This design was run with a modified .lib file in place of the original IHP SG13G2 PDK's. Gate delays, capacitances and power were changed (see the excerpt below), so these are not the results of the original IHP SG13G2. The PDK's .lef, .gds and wire RC files are unchanged.

### src/rtl/irq_arbiter.sv
// irq_arbiter: memory-mapped fixed-priority interrupt controller sharing one CPU interrupt line
//   clk, reset       : system clock, synchronous active-high reset
//   src_irq[NSRC]    : level interrupt requests, rising edges latch into PEND (source 0 = highest priority)
//   Addr[31:2], WE,
//   Din, Dout        : bridge port, Addr[3:2] selects MASK / PEND (w1c) / CUR / EOI; Dout is combinational
//   irq_out, cur_id  : registered grant to CP0 and id of the granted source
//   IRQ_SYNC_EN      : when defined, src_irq passes a two-flop synchronizer before edge detection
module irq_arbiter #(
  parameter int NSRC = 6
) (
  input  logic            clk,
  input  logic            reset,
  input  logic [NSRC-1:0] src_irq,
  input  logic [31:2]     Addr,
  input  logic            WE,
  input  logic [31:0]     Din,
  output logic [31:0]     Dout,
  output logic            irq_out,
  output logic [3:0]      cur_id
);
  typedef enum logic [1:0] {IDLE, ARB, SERVE} state_t;
  state_t          state_q, state_d;
  logic [NSRC-1:0] mask_q, mask_d, pend_q, pend_d, prev_q, src, rise, elig, clr, grant_bit;
  logic            irq_q, irq_d, wr_mask, wr_pend, wr_eoi;
  logic [3:0]      cur_q, cur_d, k;
  logic            unused_bits;
`ifdef IRQ_SYNC_EN
  logic [NSRC-1:0] s1_q, s2_q;
  always_ff @(posedge clk) begin
    if (reset) begin
      s1_q <= '0;
      s2_q <= '0;
    end else begin
      s1_q <= src_irq;
      s2_q <= s1_q;
    end
  end
  assign src = s2_q;
`else
  assign src = src_irq;
`endif
  assign wr_mask     = WE && Addr[3:2] == 2'd0;
  assign wr_pend     = WE && Addr[3:2] == 2'd1;
  assign wr_eoi      = WE && Addr[3:2] == 2'd3;
  assign rise        = src & ~prev_q;
  assign elig        = pend_q & mask_q;
  assign unused_bits = ^{Addr[31:4], Din[31:NSRC]};
  always_comb begin
    k = '0;
    for (int i = NSRC - 1; i >= 0; i--)
      if (elig[i]) k = 4'(i);
  end
  assign grant_bit = (state_q == ARB && |elig) ? NSRC'(1) << k : '0;
  // a new edge on the same bit re-sets it, so set wins over both w1c and grant clear
  assign clr    = (wr_pend ? Din[NSRC-1:0] : '0) | grant_bit;
  assign pend_d = (pend_q & ~clr) | rise;
  assign mask_d = wr_mask ? Din[NSRC-1:0] : mask_q;
  always_comb begin
    state_d = state_q;
    irq_d   = irq_q;
    cur_d   = cur_q;
    unique case (state_q)
      IDLE:    state_d = |elig ? ARB : IDLE;
      ARB: begin
        state_d = |elig ? SERVE : IDLE;
        irq_d   = |elig;
        cur_d   = |elig ? k : cur_q;
      end
      SERVE: begin
        state_d = wr_eoi ? IDLE : SERVE;
        irq_d   = !wr_eoi;
      end
      default: state_d = IDLE;
    endcase
  end
  always_ff @(posedge clk) begin
    if (reset) begin
      state_q <= IDLE;
      mask_q  <= '0;
      pend_q  <= '0;
      prev_q  <= '0;
      irq_q   <= 1'b0;
      cur_q   <= '0;
    end else begin
      state_q <= state_d;
      mask_q  <= mask_d;
      pend_q  <= pend_d;
      prev_q  <= src;
      irq_q   <= irq_d;
      cur_q   <= cur_d;
    end
  end
  assign Dout    = Addr[3:2] == 2'd0 ? 32'(mask_q) :
                   Addr[3:2] == 2'd1 ? 32'(pend_q) :
                   Addr[3:2] == 2'd2 ? {irq_q, 27'b0, cur_q} : 32'b0;
  assign irq_out = irq_q;
  assign cur_id  = cur_q;
endmodule

### config.mk
export PLATFORM = ihp-sg13g2
export DESIGN_NAME = irq_arbiter
export DESIGN_NICKNAME = d
export VERILOG_FILES = /design/src/rtl/irq_arbiter.sv
export SDC_FILE = /design/constraint.sdc
export NUM_CORES = 1
export LEC_CHECK = 0
export BUFFER_PORTS_ARGS = -buffer_cell sg13g2_buf_2
export CORE_MARGIN = 22
export CORE_UTILIZATION = 40
export DETAILED_ROUTE_END_ITERATION = 10
export LIB_FILES = /design/modified/sg13g2_stdcell_typ_1p20V_25C.lib
export PLACE_DENSITY = 0.83
export SYNTH_ARGS = -nofsm -noshare
export SYNTH_HDL_FRONTEND = slang
export SYNTH_SLANG_ARGS = --single-unit
### constraint.sdc
create_clock -name clk -period 3.45 [get_ports clk]
set_input_delay 0.5175 -clock clk [delete_from_list [all_inputs] [get_ports clk]]
set_output_delay 0.5175 -clock clk [all_outputs]
set_load 0.005 [all_outputs]
### ihp-sg13g2_excerpts/config.mk
# From ihp-sg13g2/config.mk (excerpt)
# A value set with ?= is a default, which the design's own settings replace.
export DONT_USE_CELLS += \
sg13g2_lgcp_1 \
sg13g2_sighold \
sg13g2_slgcp_1 \
sg13g2_dfrbp_2
export IO_PLACER_V ?= Metal2
export IO_PLACER_H ?= Metal3
export MIN_ROUTING_LAYER    ?= Metal2
export MAX_ROUTING_LAYER    ?= Metal5
### ihp-sg13g2_excerpts/tech.lef
# From ihp-sg13g2/lef/sg13g2_tech.lef (excerpt)
LAYER Metal1
  TYPE ROUTING ;
  DIRECTION HORIZONTAL ;
  PITCH 0.42 ;
  WIDTH 0.16 ;
END Metal1
LAYER Metal2
  TYPE ROUTING ;
  DIRECTION VERTICAL ;
  PITCH 0.48 ;
  WIDTH 0.20 ;
END Metal2
LAYER Metal3
  TYPE ROUTING ;
  DIRECTION HORIZONTAL ;
  PITCH 0.42 ;
  WIDTH 0.20 ;
END Metal3
LAYER Metal4
  TYPE ROUTING ;
  DIRECTION VERTICAL ;
  PITCH 0.48 ;
  WIDTH 0.20 ;
END Metal4
LAYER Metal5
  TYPE ROUTING ;
  DIRECTION HORIZONTAL ;
  PITCH 0.42 ;
  WIDTH 0.20 ;
END Metal5
# From ihp-sg13g2/lef/sg13g2_stdcell.lef (excerpt)
SITE CoreSite
  CLASS CORE ;
  SIZE 0.48 BY 3.78 ;
END CoreSite
### ihp-sg13g2_excerpts/setRC.tcl
# From ihp-sg13g2/setRC.tcl (excerpt)
# kohm/um and pF/um, for estimates until the routed wires are extracted.
set_layer_rc -layer Metal2 -resistance 2.53519E-03 -capacitance 1.69121E-04
set_layer_rc -layer Metal3 -resistance 1.54329E-03 -capacitance 1.82832E-04
set_layer_rc -layer Metal4 -resistance 6.31424E-04 -capacitance 1.66454E-04
set_layer_rc -layer Metal5 -resistance 6.84051E-04 -capacitance 8.57431E-05
set_wire_rc -signal -resistance 2.07259E-03 -capacitance 1.73072E-04
set_wire_rc -clock -resistance 2.48603E-03 -capacitance 1.44812E-04
### ihp-sg13g2_excerpts/modified/cells.lib
/* modified .lib: these are not the original PDK's values */
/* Excerpt of the modified library that the flow read. Cells: for some kinds of gate, the type with
   the most total area after synthesis of run 1. It also covers part of the worst setup path after
   synthesis of run 1. Delay tables are given for some arcs of that path, cut to the rows and
   columns near its slews and loads. Where several tables fit an arc's edges, the slowest sets its
   delay; tables that set no delay on this path are left out. The other tables are samples, cut to
   their first index points. Everything else is left out. */
/* /design/modified/sg13g2_stdcell_typ_1p20V_25C.lib (modified) */
library (sg13g2_stdcell_typ_1p20V_25C) {
  delay_model : table_lookup;
  capacitive_load_unit (1,pf);
  leakage_power_unit : "1pW";
  time_unit : "1ns";
  voltage_unit : "1V";
  nom_voltage : 1.2;
  power_lut_template (POWER_7x7ds1) {
    variable_1 : input_transition_time;
    variable_2 : total_output_net_capacitance;
  }
  lu_table_template (TIMING_DELAY_7x7ds1) {
    variable_1 : input_net_transition;
    variable_2 : total_output_net_capacitance;
  }
  power_lut_template (passive_POWER_7x1ds1) {
    variable_1 : input_transition_time;
  }
  cell (sg13g2_a21oi_1) {
    area : 9.072;
    cell_leakage_power : 105.319;
    pin (Y) {
      direction : "output";
      function : "!((A1*A2)+B1)";
      timing () {
        related_pin : "B1";
        timing_sense : negative_unate;
        timing_type : combinational;
        when : "(A1 * !A2)";
        cell_rise (TIMING_DELAY_7x7ds1) {
          index_1 ("0.0966, 0.174");
          index_2 ("0.001, 0.0234");
          values ( \
            "0.0943459, 0.281317", \
            "0.116243, 0.325674" \
          );
        }
      }
    }
    pin (A1) {
      direction : "input";
      capacitance : 0.00367698;
      rise_capacitance : 0.00364282;
      fall_capacitance : 0.00371114;
    }
    pin (A2) {
      direction : "input";
      capacitance : 0.00372038;
      rise_capacitance : 0.0037769;
      fall_capacitance : 0.00366386;
    }
    pin (B1) {
      direction : "input";
      capacitance : 0.00351151;
      rise_capacitance : 0.00359754;
      fall_capacitance : 0.0034255;
    }
  }
  cell (sg13g2_a221oi_1) {
    area : 14.5152;
    pin (Y) {
      direction : "output";
      function : "!((A1*A2)+(B1*B2)+C1)";
      timing () {
        related_pin : "B1";
        timing_sense : negative_unate;
        timing_type : combinational;
        when : "(A1 * !A2 * B2 * !C1)";
        cell_fall (TIMING_DELAY_7x7ds1) {
          index_1 ("0.0186, 0.0966, 0.174, 0.3294");
          index_2 ("0.001, 0.0234");
          values ( \
            "0.0603223, 0.185517", \
            "0.10195, 0.241384", \
            "0.128449, 0.29069", \
            "0.165358, 0.369238" \
          );
        }
      }
    }
    pin (A1) {
      direction : "input";
      capacitance : 0.00361919;
      rise_capacitance : 0.00358832;
      fall_capacitance : 0.00365006;
    }
    pin (A2) {
      direction : "input";
      capacitance : 0.00366301;
      rise_capacitance : 0.00372193;
      fall_capacitance : 0.00360411;
    }
    pin (B1) {
      direction : "input";
      capacitance : 0.00356793;
      rise_capacitance : 0.00355778;
      fall_capacitance : 0.00357808;
    }
    pin (B2) {
      direction : "input";
      capacitance : 0.00368512;
      rise_capacitance : 0.003764;
      fall_capacitance : 0.00360625;
    }
    pin (C1) {
      direction : "input";
      capacitance : 0.0034842;
      rise_capacitance : 0.00357871;
      fall_capacitance : 0.00338968;
    }
  }
  cell (sg13g2_and2_1) {
    area : 9.072;
    cell_leakage_power : 188.526;
    pin (X) {
      direction : "output";
      function : "(A*B)";
      timing () {
        related_pin : "B";
        timing_sense : positive_unate;
        timing_type : combinational;
        cell_rise (TIMING_DELAY_7x7ds1) {
          index_1 ("0.0966, 0.174");
          index_2 ("0.001, 0.0234, 0.039");
          values ( \
            "0.154709, 0.260549, 0.326891", \
            "0.186747, 0.294409, 0.360837" \
          );
        }
      }
    }
    pin (A) {
      direction : "input";
      capacitance : 0.00363586;
      rise_capacitance : 0.00363845;
      fall_capacitance : 0.00363326;
    }
    pin (B) {
      direction : "input";
      capacitance : 0.00362665;
      rise_capacitance : 0.00370298;
      fall_capacitance : 0.00355032;
    }
  }
  cell (sg13g2_buf_1) {
    area : 7.2576;
    cell_leakage_power : 180.92;
    pin (X) {
      direction : "output";
      function : "A";
      internal_power () {
        related_pin : "A";
        rise_power (POWER_7x7ds1) {
          index_1 ("0.0186, 0.0966");
          index_2 ("0.001, 0.0234, 0.039");
          values ( \
            "0.0044001, 0.0047158, 0.0047077", \
            "0.00419115, 0.00444991, 0.00450905" \
          );
        }
      }
    }
    pin (A) {
      direction : "input";
      capacitance : 0.00244446;
      rise_capacitance : 0.00247615;
      fall_capacitance : 0.00241277;
    }
  }
  cell (sg13g2_buf_8) {
    area : 23.5872;
    pin (X) {
      direction : "output";
      function : "A";
      timing () {
        related_pin : "A";
        timing_sense : positive_unate;
        timing_type : combinational;
        cell_rise (TIMING_DELAY_7x7ds1) {
          index_1 ("0.0186, 0.0966");
          index_2 ("0.001, 0.1872");
          values ( \
            "0.0687206, 0.158315", \
            "0.115225, 0.206265" \
          );
        }
      }
    }
    pin (A) {
      direction : "input";
      capacitance : 0.00925104;
      rise_capacitance : 0.00940556;
      fall_capacitance : 0.00909654;
    }
  }
  cell (sg13g2_dfrbpq_1) {
    area : 48.9888;
    cell_leakage_power : 469.675;
    pin (Q) {
      direction : "output";
      function : "IQ";
      timing () {
        related_pin : "CLK";
        timing_sense : non_unate;
        timing_type : rising_edge;
        cell_rise (TIMING_DELAY_7x7ds1) {
          index_1 ("0.0186, 0.0966, 0.174");
          index_2 ("0.001, 0.0234");
          values ( \
            "0.237594, 0.336765", \
            "0.294702, 0.394747", \
            "0.333719, 0.43358" \
          );
        }
      }
    }
    pin (CLK) {
      direction : "input";
      capacitance : 0.00307434;
      rise_capacitance : 0.00329598;
      fall_capacitance : 0.00281577;
      internal_power () {
        rise_power (passive_POWER_7x1ds1) {
          index_1 ("0.0186, 0.0966, 0.174");
          values ( \
            "0.0111573, 0.0107671, 0.0107938" \
          );
        }
      }
    }
    pin (D) {
      direction : "input";
      capacitance : 0.00157578;
      rise_capacitance : 0.00156458;
      fall_capacitance : 0.00158699;
    }
    pin (RESET_B) {
      direction : "input";
      capacitance : 0.00564619;
      rise_capacitance : 0.00565721;
      fall_capacitance : 0.005637;
    }
    ff (IQ,IQN) {
      clear : "RESET_B'";
      clocked_on : "CLK";
      next_state : "D";
    }
  }
  cell (sg13g2_inv_1) {
    area : 5.4432;
    cell_leakage_power : 76.2339;
    pin (Y) {
      direction : "output";
      function : "!(A)";
      timing () {
        related_pin : "A";
        timing_sense : negative_unate;
        timing_type : combinational;
        cell_rise (TIMING_DELAY_7x7ds1) {
          index_1 ("0.0186, 0.0966, 0.174");
          index_2 ("0.001, 0.0234, 0.039");
          values ( \
            "0.0287906, 0.118856, 0.179392", \
            "0.0557668, 0.178331, 0.241279", \
            "0.069243, 0.225442, 0.295732" \
          );
        }
      }
    }
    pin (A) {
      direction : "input";
      capacitance : 0.00358431;
      rise_capacitance : 0.003649;
      fall_capacitance : 0.00351964;
    }
  }
  cell (sg13g2_nand2_1) {
    area : 7.2576;
    cell_leakage_power : 138.118;
    pin (Y) {
      direction : "output";
      function : "!(A*B)";
      timing () {
        related_pin : "A";
        timing_sense : negative_unate;
        timing_type : combinational;
        cell_rise (TIMING_DELAY_7x7ds1) {
          index_1 ("0.0186, 0.0966, 0.174");
          index_2 ("0.001, 0.0234");
          values ( \
            "0.0318052, 0.121604", \
            "0.0611878, 0.181318", \
            "0.075851, 0.228631" \
          );
        }
      }
      internal_power () {
        related_pin : "B";
        rise_power (POWER_7x7ds1) {
          index_1 ("0.0186, 0.0966, 0.174");
          index_2 ("0.001, 0.0234");
          values ( \
            "0.00193733, 0.00208386", \
            "0.00178582, 0.00194866", \
            "0.00190137, 0.00188742" \
          );
        }
      }
    }
    pin (A) {
      direction : "input";
      capacitance : 0.0032611;
      rise_capacitance : 0.00330823;
      fall_capacitance : 0.00321397;
    }
    pin (B) {
      direction : "input";
      capacitance : 0.00336528;
      rise_capacitance : 0.00349851;
      fall_capacitance : 0.00323203;
    }
  }
  cell (sg13g2_nor2b_1) {
    area : 9.072;
    cell_leakage_power : 188.874;
    pin (Y) {
      direction : "output";
      function : "!(A+!B_N)";
    }
    pin (A) {
      direction : "input";
      capacitance : 0.00295271;
      rise_capacitance : 0.00302735;
      fall_capacitance : 0.00287808;
    }
    pin (B_N) {
      direction : "input";
      capacitance : 0.00228859;
      rise_capacitance : 0.00231909;
      fall_capacitance : 0.0022581;
    }
  }
  cell (sg13g2_nor2b_2) {
    area : 12.7008;
    pin (Y) {
      direction : "output";
      function : "!(A+!B_N)";
      timing () {
        related_pin : "B_N";
        timing_sense : positive_unate;
        timing_type : combinational;
        cell_rise (TIMING_DELAY_7x7ds1) {
          index_1 ("0.0186, 0.0966");
          index_2 ("0.001, 0.0468");
          values ( \
            "0.113908, 0.310274", \
            "0.169047, 0.365584" \
          );
        }
      }
    }
    pin (A) {
      direction : "input";
      capacitance : 0.00572837;
      rise_capacitance : 0.00588626;
      fall_capacitance : 0.00557048;
    }
    pin (B_N) {
      direction : "input";
      capacitance : 0.00270727;
      rise_capacitance : 0.00275227;
      fall_capacitance : 0.00266228;
    }
  }
  cell (sg13g2_o21ai_1) {
    area : 9.072;
    cell_leakage_power : 111.443;
    pin (Y) {
      direction : "output";
      function : "!((A1+A2)*B1)";
      timing () {
        related_pin : "A1";
        timing_sense : negative_unate;
        timing_type : combinational;
        cell_rise (TIMING_DELAY_7x7ds1) {
          index_1 ("0.0186, 0.0966, 0.174");
          index_2 ("0.001, 0.0234, 0.039");
          values ( \
            "0.0695152, 0.232572, 0.344223", \
            "0.0991622, 0.266273, 0.378219", \
            "0.118439, 0.295116, 0.407471" \
          );
        }
      }
    }
    pin (A1) {
      direction : "input";
      capacitance : 0.00357384;
      rise_capacitance : 0.00367203;
      fall_capacitance : 0.00347566;
    }
    pin (A2) {
      direction : "input";
      capacitance : 0.00354104;
      rise_capacitance : 0.00373919;
      fall_capacitance : 0.00334288;
    }
    pin (B1) {
      direction : "input";
      capacitance : 0.00340221;
      rise_capacitance : 0.0034976;
      fall_capacitance : 0.00330682;
    }
  }
  cell (sg13g2_or2_2) {
    area : 10.8864;
    cell_leakage_power : 221.917;
    pin (X) {
      direction : "output";
      function : "(A+B)";
      timing () {
        related_pin : "A";
        timing_sense : positive_unate;
        timing_type : combinational;
        cell_rise (TIMING_DELAY_7x7ds1) {
          index_1 ("0.0186, 0.0966, 0.174");
          index_2 ("0.001, 0.0468");
          values ( \
            "0.0798929, 0.165824", \
            "0.129746, 0.2166", \
            "0.163802, 0.253228" \
          );
        }
      }
    }
    pin (A) {
      direction : "input";
      capacitance : 0.00304555;
      rise_capacitance : 0.00303102;
      fall_capacitance : 0.0030601;
    }
    pin (B) {
      direction : "input";
      capacitance : 0.0028317;
      rise_capacitance : 0.00289668;
      fall_capacitance : 0.00276671;
    }
  }
  cell (sg13g2_tiehi) {
    area : 7.2576;
    cell_leakage_power : 70.26;
    pin (L_HI) {
      direction : "output";
      function : "1";
    }
  }
}
# results with the modified .lib
* The excerpt's cells in the synthesized netlist of run 1
Cells by type:
- dfrbpq_1 | count 24, area 1175.7 µm²
- buf_1 | count 30, area 217.7 µm²
- nand2_1 | count 28, area 203.2 µm²
- a21oi_1 | count 19, area 172.4 µm²
- nor2b_1 | count 11, area 99.8 µm²
- o21ai_1 | count 5, area 45.4 µm²
- inv_1 | count 6, area 32.7 µm²
- a221oi_1 | count 2, area 29.0 µm²
- buf_8 | count 1, area 23.6 µm²
- and2_1 | count 2, area 18.1 µm²
- nor2b_2 | count 1, area 12.7 µm²
- or2_2 | count 1, area 10.9 µm²
- tiehi | count 1, area 7.3 µm²
- other types (12) | count 38, area 379.1 µm²
- all cells | count 169, area 2427.5 µm²

* Slew, load and delay along the worst setup path after synthesis of run 1
Ideal clock, no wire load.
Start of the path: path kind input to register, arrival at the input port 0.5175 ns
Arcs:
- buf_8 | arc A->X, edge in and out rise->rise, input transition 0.0000 ns, load capacitance 0.0340 pF, arc delay 0.0735 ns
- nor2b_2 | arc B_N->Y, edge in and out rise->rise, input transition 0.0363 ns, load capacitance 0.0142 pF, arc delay 0.1830 ns
- and2_1 | arc B->X, edge in and out rise->rise, input transition 0.1112 ns, load capacitance 0.0217 pF, arc delay 0.2589 ns
- a221oi_1 | arc B1->Y, edge in and out rise->fall, input transition 0.1509 ns, load capacitance 0.0034 pF, arc delay 0.1374 ns
- a21oi_1 | arc B1->Y, edge in and out fall->rise, input transition 0.1431 ns, load capacitance 0.0030 pF, arc delay 0.1256 ns
- nor2_1 | arc B->Y, edge in and out rise->fall, input transition 0.0962 ns, load capacitance 0.0016 pF, arc delay 0.0654 ns
End of the path: arrival time 1.3613 ns, required time 3.2485 ns, path slack 1.8873 ns

# results with the modified .lib
==> flow_summary.json, run 1 <==
{
  "cts_setup_buffers": 0,
  "root_buffer": "buf_4",
  "fin_crit_ns": 1.91,
  "endpoint_kind": "output pin",
  "grt-ovfl-total": 0,
  "crit_top_cell": "buf_2",
  "clock_sinks": 24,
  "final_hold_viol_count": 0,
  "drt_pass1_iterations": 4,
  "start_util_pct": 41.3,
  "hp-class": "register to register",
  "nNetsFinal": 296,
  "fin_crit_sh_pct": 55.3,
  "clk_latency_ns": 0.25,
  "drive_above_1_share_pct": 15.7,
  "status": "completed",
  "maxCapViolations": 0,
  "synth-seq-area-share_pct": 48.4,
  "wl_um": 4930,
  "path_max_fanout": 6,
  "grt_pass1_wl_um": 7470,
  "rsz0062_at_grt": "false",
  "dieArea_sq_um": 14900,
  "place_hpwl_um": 4130,
  "core_region_area_sq_um": 5880,
  "num_vias": 1099,
  "netlist_area_sq_um": 2430,
  "die_h_um": 122,
  "syn2layout_area_growth_pct": 19.0,
  "cp_top_family": "buffers and inverters",
  "cp.depth": 6,
  "fin_setup_tns_ns": 0,
  "cts.repair.resized": 0,
  "grt_pass1_vias": 1170,
  "power_w": 0.000545,
  "drv_fanout": 0,
  "ios": 108,
  "antennaDiodeCount": 0,
  "relSlewSlack_pct": 79.9,
  "cts_hold_buf": 0,
  "place_congestion": 0.485,
  "cellPowerDensity_nw_per_um2": 189,
  "min_path_cells": 2,
  "grt_max_degree": 9,
  "timing.fmax_ghz": 0.524,
  "drc": 0,
  "clkTransAtPathRegs_ns": 0.06,
  "ys_ff_latch": 24,
  "crit_buf_inv": 3,
  "crit_required_ns": 2.93,
  "rows": 20,
  "cpPeakStageDelay_ns": 0.27,
  "r2r_cells": 5,
  "routedWlPerCell_um": 22.1,
  "numCtsBuffers": 5,
  "setup_violations": 0,
  "crit_arrival_ns": 1.39,
  "ys_warn_count": 1,
  "h-tree-depth": 2,
  "cp_cell_sequence": "buf_2 -> buf_1 -> nor2b_2 -> nand2_1 -> o21ai_1 -> buf_2",
  "cts_buffer_depth": 2,
  "ys_types": 25,
  "antenna_found_initial": 0,
  "track_usage_pct": 4.75,
  "skew_ns": 0.00364,
  "tightest_slew_ns": 0.503,
  "die_width_um": 122,
  "slowest_stage": "nor2b_2",
  "synth_cells": 169,
  "postSynthAreaPerCell_sq_um": 14.4,
  "final_antenna_net_count": 0,
  "tapCellCount": 0,
  "io_buffers": 27,
  "cts_tree": "done",
  "critPathLaunchType": "input port",
  "peakVddDrop_mv": 1.18,
  "slew_violations": 0,
  "worstSetupPathType": "input port to output pin",
  "p_leak_nw": 238,
  "drtIter0Drc": 52,
  "routed_via_density": 4.93
}
-- state kept, by name (all words and copies together) (netlist names) --
signal,cells
mask_q,6
pend_q,6
prev_q,6
cur_id,3
state_q,2
irq_out,1
-- stage by stage --
stage | setup slack, ns | instance area, sq um | hold WS, ns | cells | util (%)
4_1_cts | 1.56 | 2890 | 0.467 | 223 | 49.1
5_1_grt | 1.44 | 2890 | 0.482 | 223 | 49.1
3_3_place_gp | 1.44 | 2820 | 0.441 | 218 | 47.9
3_5_place_dp | 1.39 | 2820 | 0.444 | 218 | 47.9
2_1_floorplan | 1.89 | 2780 | 0.426 | 217 | -
6_report | 1.54 | 2890 | 0.464 | 223 | 49.1
-- cells in the final DEF (no fill, tap or decap) --
| cell | n |
|---|---|
| a21oi_1 | 19 |
| a22oi_1 | 4 |
| or2_2 | 1 |
| tiehi | 24 |
| buf_1 | 5 |
| and3_1 | 1 |
| buf_4 | 5 |
| nor3_1 | 1 |
| nand2b_1 | 13 |
| dfrbpq_1 | 24 |
| a221oi_1 | 2 |
| nor4_1 | 1 |
| and4_1 | 1 |
| nor2b_1 | 11 |
| buf_2 | 27 |
| nor2_1 | 2 |
| nand3b_1 | 3 |
| nor2b_2 | 1 |
| o21ai_1 | 5 |
| inv_1 | 6 |
| tielo | 26 |
| nand3_1 | 7 |
| and2_1 | 2 |
| nand4_1 | 3 |
| nand2b_2 | 1 |
| nand2_1 | 28 |
-- worst paths after layout --
kind,from,to,slack (ns)
min,prev_q[5]$_SDFF_PP0_,pend_q[5]$_SDFF_PP0_,0.46
max,Addr[2],Dout[2],1.54
min reg2reg,prev_q[5]$_SDFF_PP0_,pend_q[5]$_SDFF_PP0_,0.46
max reg2reg,state_q[1]$_SDFF_PP0_,pend_q[4]$_SDFF_PP0_,1.75
-- Yosys cell counts (all sizes together) --
cell type | count | area share, %
inv | 6 | 1.3
and3 | 1 | 0.52
nor2b | 12 | 4.6
a221oi | 2 | 1.2
a21oi | 19 | 7.1
and4 | 1 | 0.60
buf | 31 | 9.9
nand4 | 3 | 1.3
nor4 | 1 | 0.45
nand2 | 28 | 8.4
nand2b | 14 | 5.5
or2 | 1 | 0.45
and2 | 2 | 0.75
tiehi | 1 | 0.30
nand3b | 3 | 1.6
nor2 | 2 | 0.60
a22oi | 4 | 1.8
dfrbpq | 24 | 48
nand3 | 7 | 2.6
tielo | 1 | 0.30
nor3 | 1 | 0.37
o21ai | 5 | 1.9
-- routing by layer --
layer | wire length (um) | vias to the layer above | track usage [%]
Metal5 | 12 | - | 0
Metal4 | 130 | 2 | 0.331
Metal3 | 1870 | 29 | 6.51
Metal2 | 2920 | 452 | 13.1
Metal1 | - | 616 | -
-- cell families (layout without fill, tap and decap cells) --
logic type             after synthesis  count (layout)  synth area share [%]
AOI/OAI and AO/OA                   30              30                  12.0
buffers and inverters               37              43                  11.3
DFF                                 24              24                  48.4
other                                2              50                 0.598
and+or+nand+nor                     76              76                  27.7
-- tightest hold or removal path: stages, from the launching register on --
cell      delay (ns)
dfrbpq_1        0.27
nand2b_1        0.10
o21ai_1         0.04
-- layout make-up --
class                           instances  area [sq um]
Clock buffer                            5          72.6
Fill cell                             360          2990
Inverter                                6          32.7
Multi-Input combinational cell        106           963
Sequential cell                        24          1180
Tie cell                               50           363
Timing Repair Buffer                   32           281
-- power breakdown --
group          internal (W)  switching [W]   total, W
clock             0.0000411      0.0000613   0.000103
sequential         0.000392     0.00000708   0.000399
combinational     0.0000162      0.0000269  0.0000431
total              0.000449      0.0000953   0.000545
(Power assumes the default switching activity.)
==> run 2: changes to the inputs <==
--- a/config.mk
+++ b/config.mk
@@ -7,10 +7,10 @@
 export LEC_CHECK = 0
 export BUFFER_PORTS_ARGS = -buffer_cell sg13g2_buf_2
 export CORE_MARGIN = 22
-export CORE_UTILIZATION = 40
+export CORE_UTILIZATION = 39
 export DETAILED_ROUTE_END_ITERATION = 10
 export LIB_FILES = /design/modified/sg13g2_stdcell_typ_1p20V_25C.lib
-export PLACE_DENSITY = 0.83
+export PLACE_DENSITY = 0.84
 export SYNTH_ARGS = -nofsm -noshare
 export SYNTH_HDL_FRONTEND = slang
 export SYNTH_SLANG_ARGS = --single-unit
==> constraint.sdc (replaced) <==
create_clock -name clk -period 1.53 [get_ports clk]
set_input_delay 0.2295 -clock clk [delete_from_list [all_inputs] [get_ports clk]]
set_output_delay 0.2295 -clock clk [all_outputs]
set_load 0.005 [all_outputs]
# results with the modified .lib
==> run 2 against run 1 <==
Against the previous run: die area grew 1.6%; setup slack lost 1.5 ns; first-iteration DRC count is the same; sequential cell count is the same; sequential power grew 120%; register-to-register slack lost 1.7 ns; non-clock buffer count grew 24; critical path depth shrank 1; design area grew 6.8%; highest routed layer is now Metal4.
==> flow_summary.json, run 2 (synthesized netlist as in run 1, its figures left out) <==
{
  "peakVddDrop_mv": 3.22,
  "numCtsBuffers": 5,
  "skew_ns": 0.00404,
  "die_width_um": 123,
  "wl_metal3_um": 2040,
  "top_layer_used": "Metal4",
  "place_congestion": 0.493,
  "routed-wl-metal4_um": 100,
  "clk_latency_ns": 0.25,
  "drv_fanout": 0,
  "multi_input_area_sq_um": 980,
  "fin_crit_ns": 1.50,
  "grt_max_degree": 9,
  "whs_ns": 0.203,
  "cts_hold_buf": 0,
  "root_buffer": "buf_4",
  "final_cell_mix": "buf_2, buf_1, nand2_1, tielo, tiehi",
  "h-tree-depth": 2,
  "tightest_slew_ns": 0.239,
  "cellPowerDensity_nw_per_um2": 401,
  "nNetsFinal": 320,
  "timing.fmax_ghz": 0.668,
  "hp-class": "input port to register",
  "die_h_um": 123,
  "worstSetupPathType": "register to register",
  "relSlewSlack_pct": 90.5,
  "start_util_pct": 40.8,
  "antenna_found_initial": 0,
  "final_common_cell": "buf_2",
  "setup_violations": 0,
  "routed_via_density": 4.81,
  "p_leak_nw": 230,
  "endpoint_kind": "register",
  "final_antenna_net_count": 0,
  "wl_um": 5260,
  "clock_sinks": 24,
  "drc": 0,
  "slew_violations": 0,
  "ios": 108,
  "rows": 20,
  "dp_cells": 239,
  "track_usage_pct": 4.96,
  "cts_tree": "done",
  "crit_required_ns": 1.58,
  "maxCapViolations": 0,
  "drt_pass1_iterations": 4,
  "num-fill-cells": 366,
  "routedWlPerCell_um": 21.3,
  "grt_pass1_wl_um": 8320,
  "path_max_fanout": 6,
  "antennaDiodeCount": 0,
  "stdcell_count": 247,
  "status": "completed",
  "core_region_area_sq_um": 5950,
  "cts_buffer_depth": 2,
  "num_vias": 1189,
  "grt_pass1_vias": 1298,
  "rsz0062_at_grt": "true",
  "top_regs": "mask_q x6, pend_q x6, prev_q x6",
  "fin_crit_sh_pct": 97.8,
  "seq_area_sq_um": 1180,
  "critPathLaunchType": "register",
  "syn2layout_area_growth_pct": 27.1,
  "place_hpwl_um": 4420,
  "final_hold_viol_count": 0,
  "tapCellCount": 0,
  "clkTransAtPathRegs_ns": 0.06,
  "drtIter0Drc": 52,
  "dieArea_sq_um": 15100,
  "grt-ovfl-total": 0,
  "crit_arrival_ns": 1.55,
  "drive_above_1_share_pct": 17.4,
  "io_buffers": 27,
  "power_w": 0.00124,
  "wl_metal2_um": 3120
}
## run 2: cell types whose count changed in the layout (fill, tap and decap cells not counted)
| cell | change |
|---|---|
| a21oi_1 | -1 |
| buf_1 | +22 |
| a21oi_2 | +1 |
| buf_2 | +2 |
| nand2_2 | +2 |
| nor2b_1 | -1 |
| nor2b_2 | +1 |
| nand2_1 | -2 |
| dfrbpq_2 | +2 |
| dfrbpq_1 | -2 |
## run 2: path summary, 6_finish.rpt
check	from	end	slack [ns]	depth (start not counted)
setup / recovery	pend_q[0]$_SDFF_PP0_	cur_id[0]$_SDFFE_PP0P_	0.03	5
hold / removal	src_irq[2]	prev_q[2]$_SDFF_PP0_	0.20	2
setup reg to reg	pend_q[0]$_SDFF_PP0_	cur_id[0]$_SDFFE_PP0P_	0.03	5
hold reg to reg	prev_q[5]$_SDFF_PP0_	pend_q[5]$_SDFF_PP0_	0.47	2
## run 2: report_power, final
| part | switching [W] | total, W | internal, W |
|---|---|---|---|
| registers | 0.0000102 | 0.000894 | 0.000884 |
| clock network | 0.000137 | 0.000230 | 0.0000927 |
| logic | 0.0000714 | 0.000114 | 0.0000425 |
| total | 0.000218 | 0.00124 | 0.00102 |
## run 2: area by class of cell
class	count	share of cell area, %
Clock buffer	5	2.35
Inverter	6	1.06
Multi-Input combinational cell	106	31.7
Sequential cell	24	38.2
Tie cell	50	11.8
Timing Repair Buffer	56	14.9
## run 2: critical path, cell delays in order (launching register included)
cell and delay [ns]:
dfrbpq_1 0.34, nand2_1 0.16, and4_1 0.22, or2_2 0.23
nand3b_1 0.20, a21oi_1 0.13
## run 2: per-stage QoR
stage / util [%] / setup slack [ns] / instance area, sq um / TNS (ns)
after detailed placement: 49.9 / 0.0651 / 2970 / 0
after global routing: 51.9 / -0.0930 / 3090 / -0.290
after floorplan: - / 0.150 / 2780 / 0
after CTS: 51.1 / 0.0480 / 3040 / 0
after global placement: 49.9 / 0.0720 / 2970 / 0
final: 51.9 / 0.0339 / 3090 / 0
## run 2: repair_timing
item,CTS,global route
setup buffers,0,3
gates resized for setup,0,7
endpoints found under the setup margin,0,9
## run 2: metal layers
layer,up-vias,global-route usage [%]
Metal1,665,-
Metal2,500,14.0
Metal3,24,6.76
Metal4,0,0
Metal5,-,0
==> run 3: changes to the inputs <==
--- a/config.mk
+++ b/config.mk
@@ -7,10 +7,10 @@
 export LEC_CHECK = 0
 export BUFFER_PORTS_ARGS = -buffer_cell sg13g2_buf_2
 export CORE_MARGIN = 22
-export CORE_UTILIZATION = 39
+export CORE_UTILIZATION = 40
 export DETAILED_ROUTE_END_ITERATION = 10
 export LIB_FILES = /design/modified/sg13g2_stdcell_typ_1p20V_25C.lib
-export PLACE_DENSITY = 0.84
+export PLACE_DENSITY = 0.83
 export SYNTH_ARGS = -nofsm -noshare
 export SYNTH_HDL_FRONTEND = slang
 export SYNTH_SLANG_ARGS = --single-unit
==> constraint.sdc (replaced) <==
create_clock -name clk -period 1.6 [get_ports clk]
set_input_delay 0.24 -clock clk [delete_from_list [all_inputs] [get_ports clk]]
set_output_delay 0.24 -clock clk [all_outputs]
set_load 0.005 [all_outputs]
# results with the modified .lib
==> run 3 against run 2 <==
Against the previous run: combinational power fell by 11%; count of clock-buffer cells in the layout is the same; routed wire length shrank 3.0%; clock skew grew 0.0022 ns; die area is 1.6% lower; core utilization fell by 0.50 points; largest cell class unchanged; critical endpoint is now pend_q[3]$_SDFF_PP0_; sequential power fell by 4.1%; setup slack improved by 0.026 ns; sequential cell count stayed put; total power is 4.6% lower; first-iteration DRC count shrank 9.6%; clock power decreased by 4%.
==> flow_summary.json, run 3 (synthesized netlist as in run 1, its figures left out) <==
{
  "status": "completed",
  "h-tree-depth": 2,
  "hp-class": "input port to register",
  "die_width_um": 122,
  "crit_required_ns": 1.66,
  "timing.fmax_ghz": 0.649,
  "drt_pass1_iterations": 4,
  "final_hold_viol_count": 0,
  "wl_um": 5100,
  "antennaDiodeCount": 0,
  "routed_via_density": 4.75,
  "path_max_fanout": 3,
  "slew_violations": 0,
  "tightest_slew_ns": 0.346,
  "routedWlPerCell_um": 21.2,
  "ios": 108,
  "wl_metal3_um": 1900,
  "nNetsFinal": 313,
  "numCtsBuffers": 5,
  "track_usage_pct": 4.81,
  "drive_above_1_share_pct": 15.8,
  "grt-ovfl-total": 0,
  "io_buffers": 27,
  "syn2layout_area_growth_pct": 24.4,
  "drtIter0Drc": 47,
  "num-fill-cells": 367,
  "final_antenna_net_count": 0,
  "dieArea_sq_um": 14900,
  "peakVddDrop_mv": 13.4,
  "worstSetupPathType": "register to register",
  "start_util_pct": 41.3,
  "rows": 20,
  "drc": 0,
  "final_cell_mix": "buf_2, nand2_1, tielo, dfrbpq_1, tiehi",
  "clock_sinks": 24,
  "endpoint_kind": "register",
  "drv_fanout": 0,
  "wl_metal2_um": 3100,
  "setup_violations": 0,
  "skew_ns": 0.00621,
  "fin_crit_ns": 1.54,
  "whs_ns": 0.210,
  "top_regs": "mask_q x6, pend_q x6, prev_q x6",
  "clkTransAtPathRegs_ns": 0.06,
  "grt_max_degree": 9,
  "cts_buffer_depth": 2,
  "grt_pass1_wl_um": 7520,
  "power_w": 0.00118,
  "grt_pass1_vias": 1223,
  "place_congestion": 0.485,
  "fin_crit_sh_pct": 96.3,
  "maxCapViolations": 0,
  "final_common_cell": "buf_2",
  "num_vias": 1139,
  "crit_arrival_ns": 1.60,
  "tapCellCount": 0,
  "antenna_found_initial": 0,
  "cts_tree": "done",
  "routed-wl-metal4_um": 84,
  "core_region_area_sq_um": 5880,
  "critPathLaunchType": "register",
  "place_hpwl_um": 4290,
  "cts_hold_buf": 0,
  "clk_latency_ns": 0.25,
  "cellPowerDensity_nw_per_um2": 391,
  "p_leak_nw": 227,
  "relSlewSlack_pct": 86.2,
  "die_h_um": 122,
  "root_buffer": "buf_4"
}
[run 3: changes by cell type in the layout (fill, tap and decap cells not counted)]
cell,previous run,this run
buf_1,27,20
dfrbpq_1,22,24
dfrbpq_2,2,0
a21oi_1,18,19
a21oi_2,1,0
nand2_1,26,27
nand2_2,2,1
nor2b_1,10,11
nor2b_2,2,1
[run 3: repair_timing]
item	in CTS	in global routing
setup buffers	0	1
endpoints found under the setup margin	0	2
resized for setup	0	2
[run 3: per-stage QoR]
stage	TNS, ns	util [%]	worst slack, ns	cell area [sq um]	cells
2_1_floorplan	0	-	0.220	2780	217
3_5_place_dp	0	49.9	0.126	2930	234
6_report	0	51.4	0.0596	3020	240
5_1_grt	-0.119	51.4	-0.0709	3020	240
4_1_cts	0	51.1	0.105	3010	239
3_3_place_gp	0	49.9	0.141	2930	234
[run 3: final timing paths]
kind                         startpoint                    to  slack (ns)  cells past startpoint
setup reg to reg  state_q[1]$_SDFF_PP0_  pend_q[3]$_SDFF_PP0_        0.06                      6
hold / removal               src_irq[3]  prev_q[3]$_SDFF_PP0_        0.21                      2
hold reg to reg    prev_q[5]$_SDFF_PP0_  pend_q[5]$_SDFF_PP0_        0.46                      2
setup / recovery  state_q[1]$_SDFF_PP0_  pend_q[3]$_SDFF_PP0_        0.06                      6
[run 3: area by class of cell]
type                       instances  area (sq um)  area share, %
clock buffer                       5          72.6           2.40
inverter                           6          32.7           1.08
multi-input combinational        106           967           32.0
sequential                        24          1180           38.9
tie                               50           363           12.0
timing repair buffer              49           408           13.5
[run 3: worst max-delay path: stages (launching register included)]
cell and delay (ns):
dfrbpq_1 0.29, nand2b_2 0.18, a221oi_1 0.26, buf_2 0.21
nand4_1 0.19, nand3_1 0.12, a21oi_1 0.10
[run 3: report_power, final]
part           switching [W]  internal, W
clock               0.000133    0.0000887
combinational      0.0000632    0.0000383
sequential         0.0000127     0.000845
[run 3: metal layers]
metal / up-vias / track usage, % / share of wire, %
Metal1: 649 / - / -
Metal5: - / 0 / 0.20
Metal2: 473 / 13.2 / 61
Metal4: 2 / 0.331 / 1.6
Metal3: 15 / 6.63 / 37
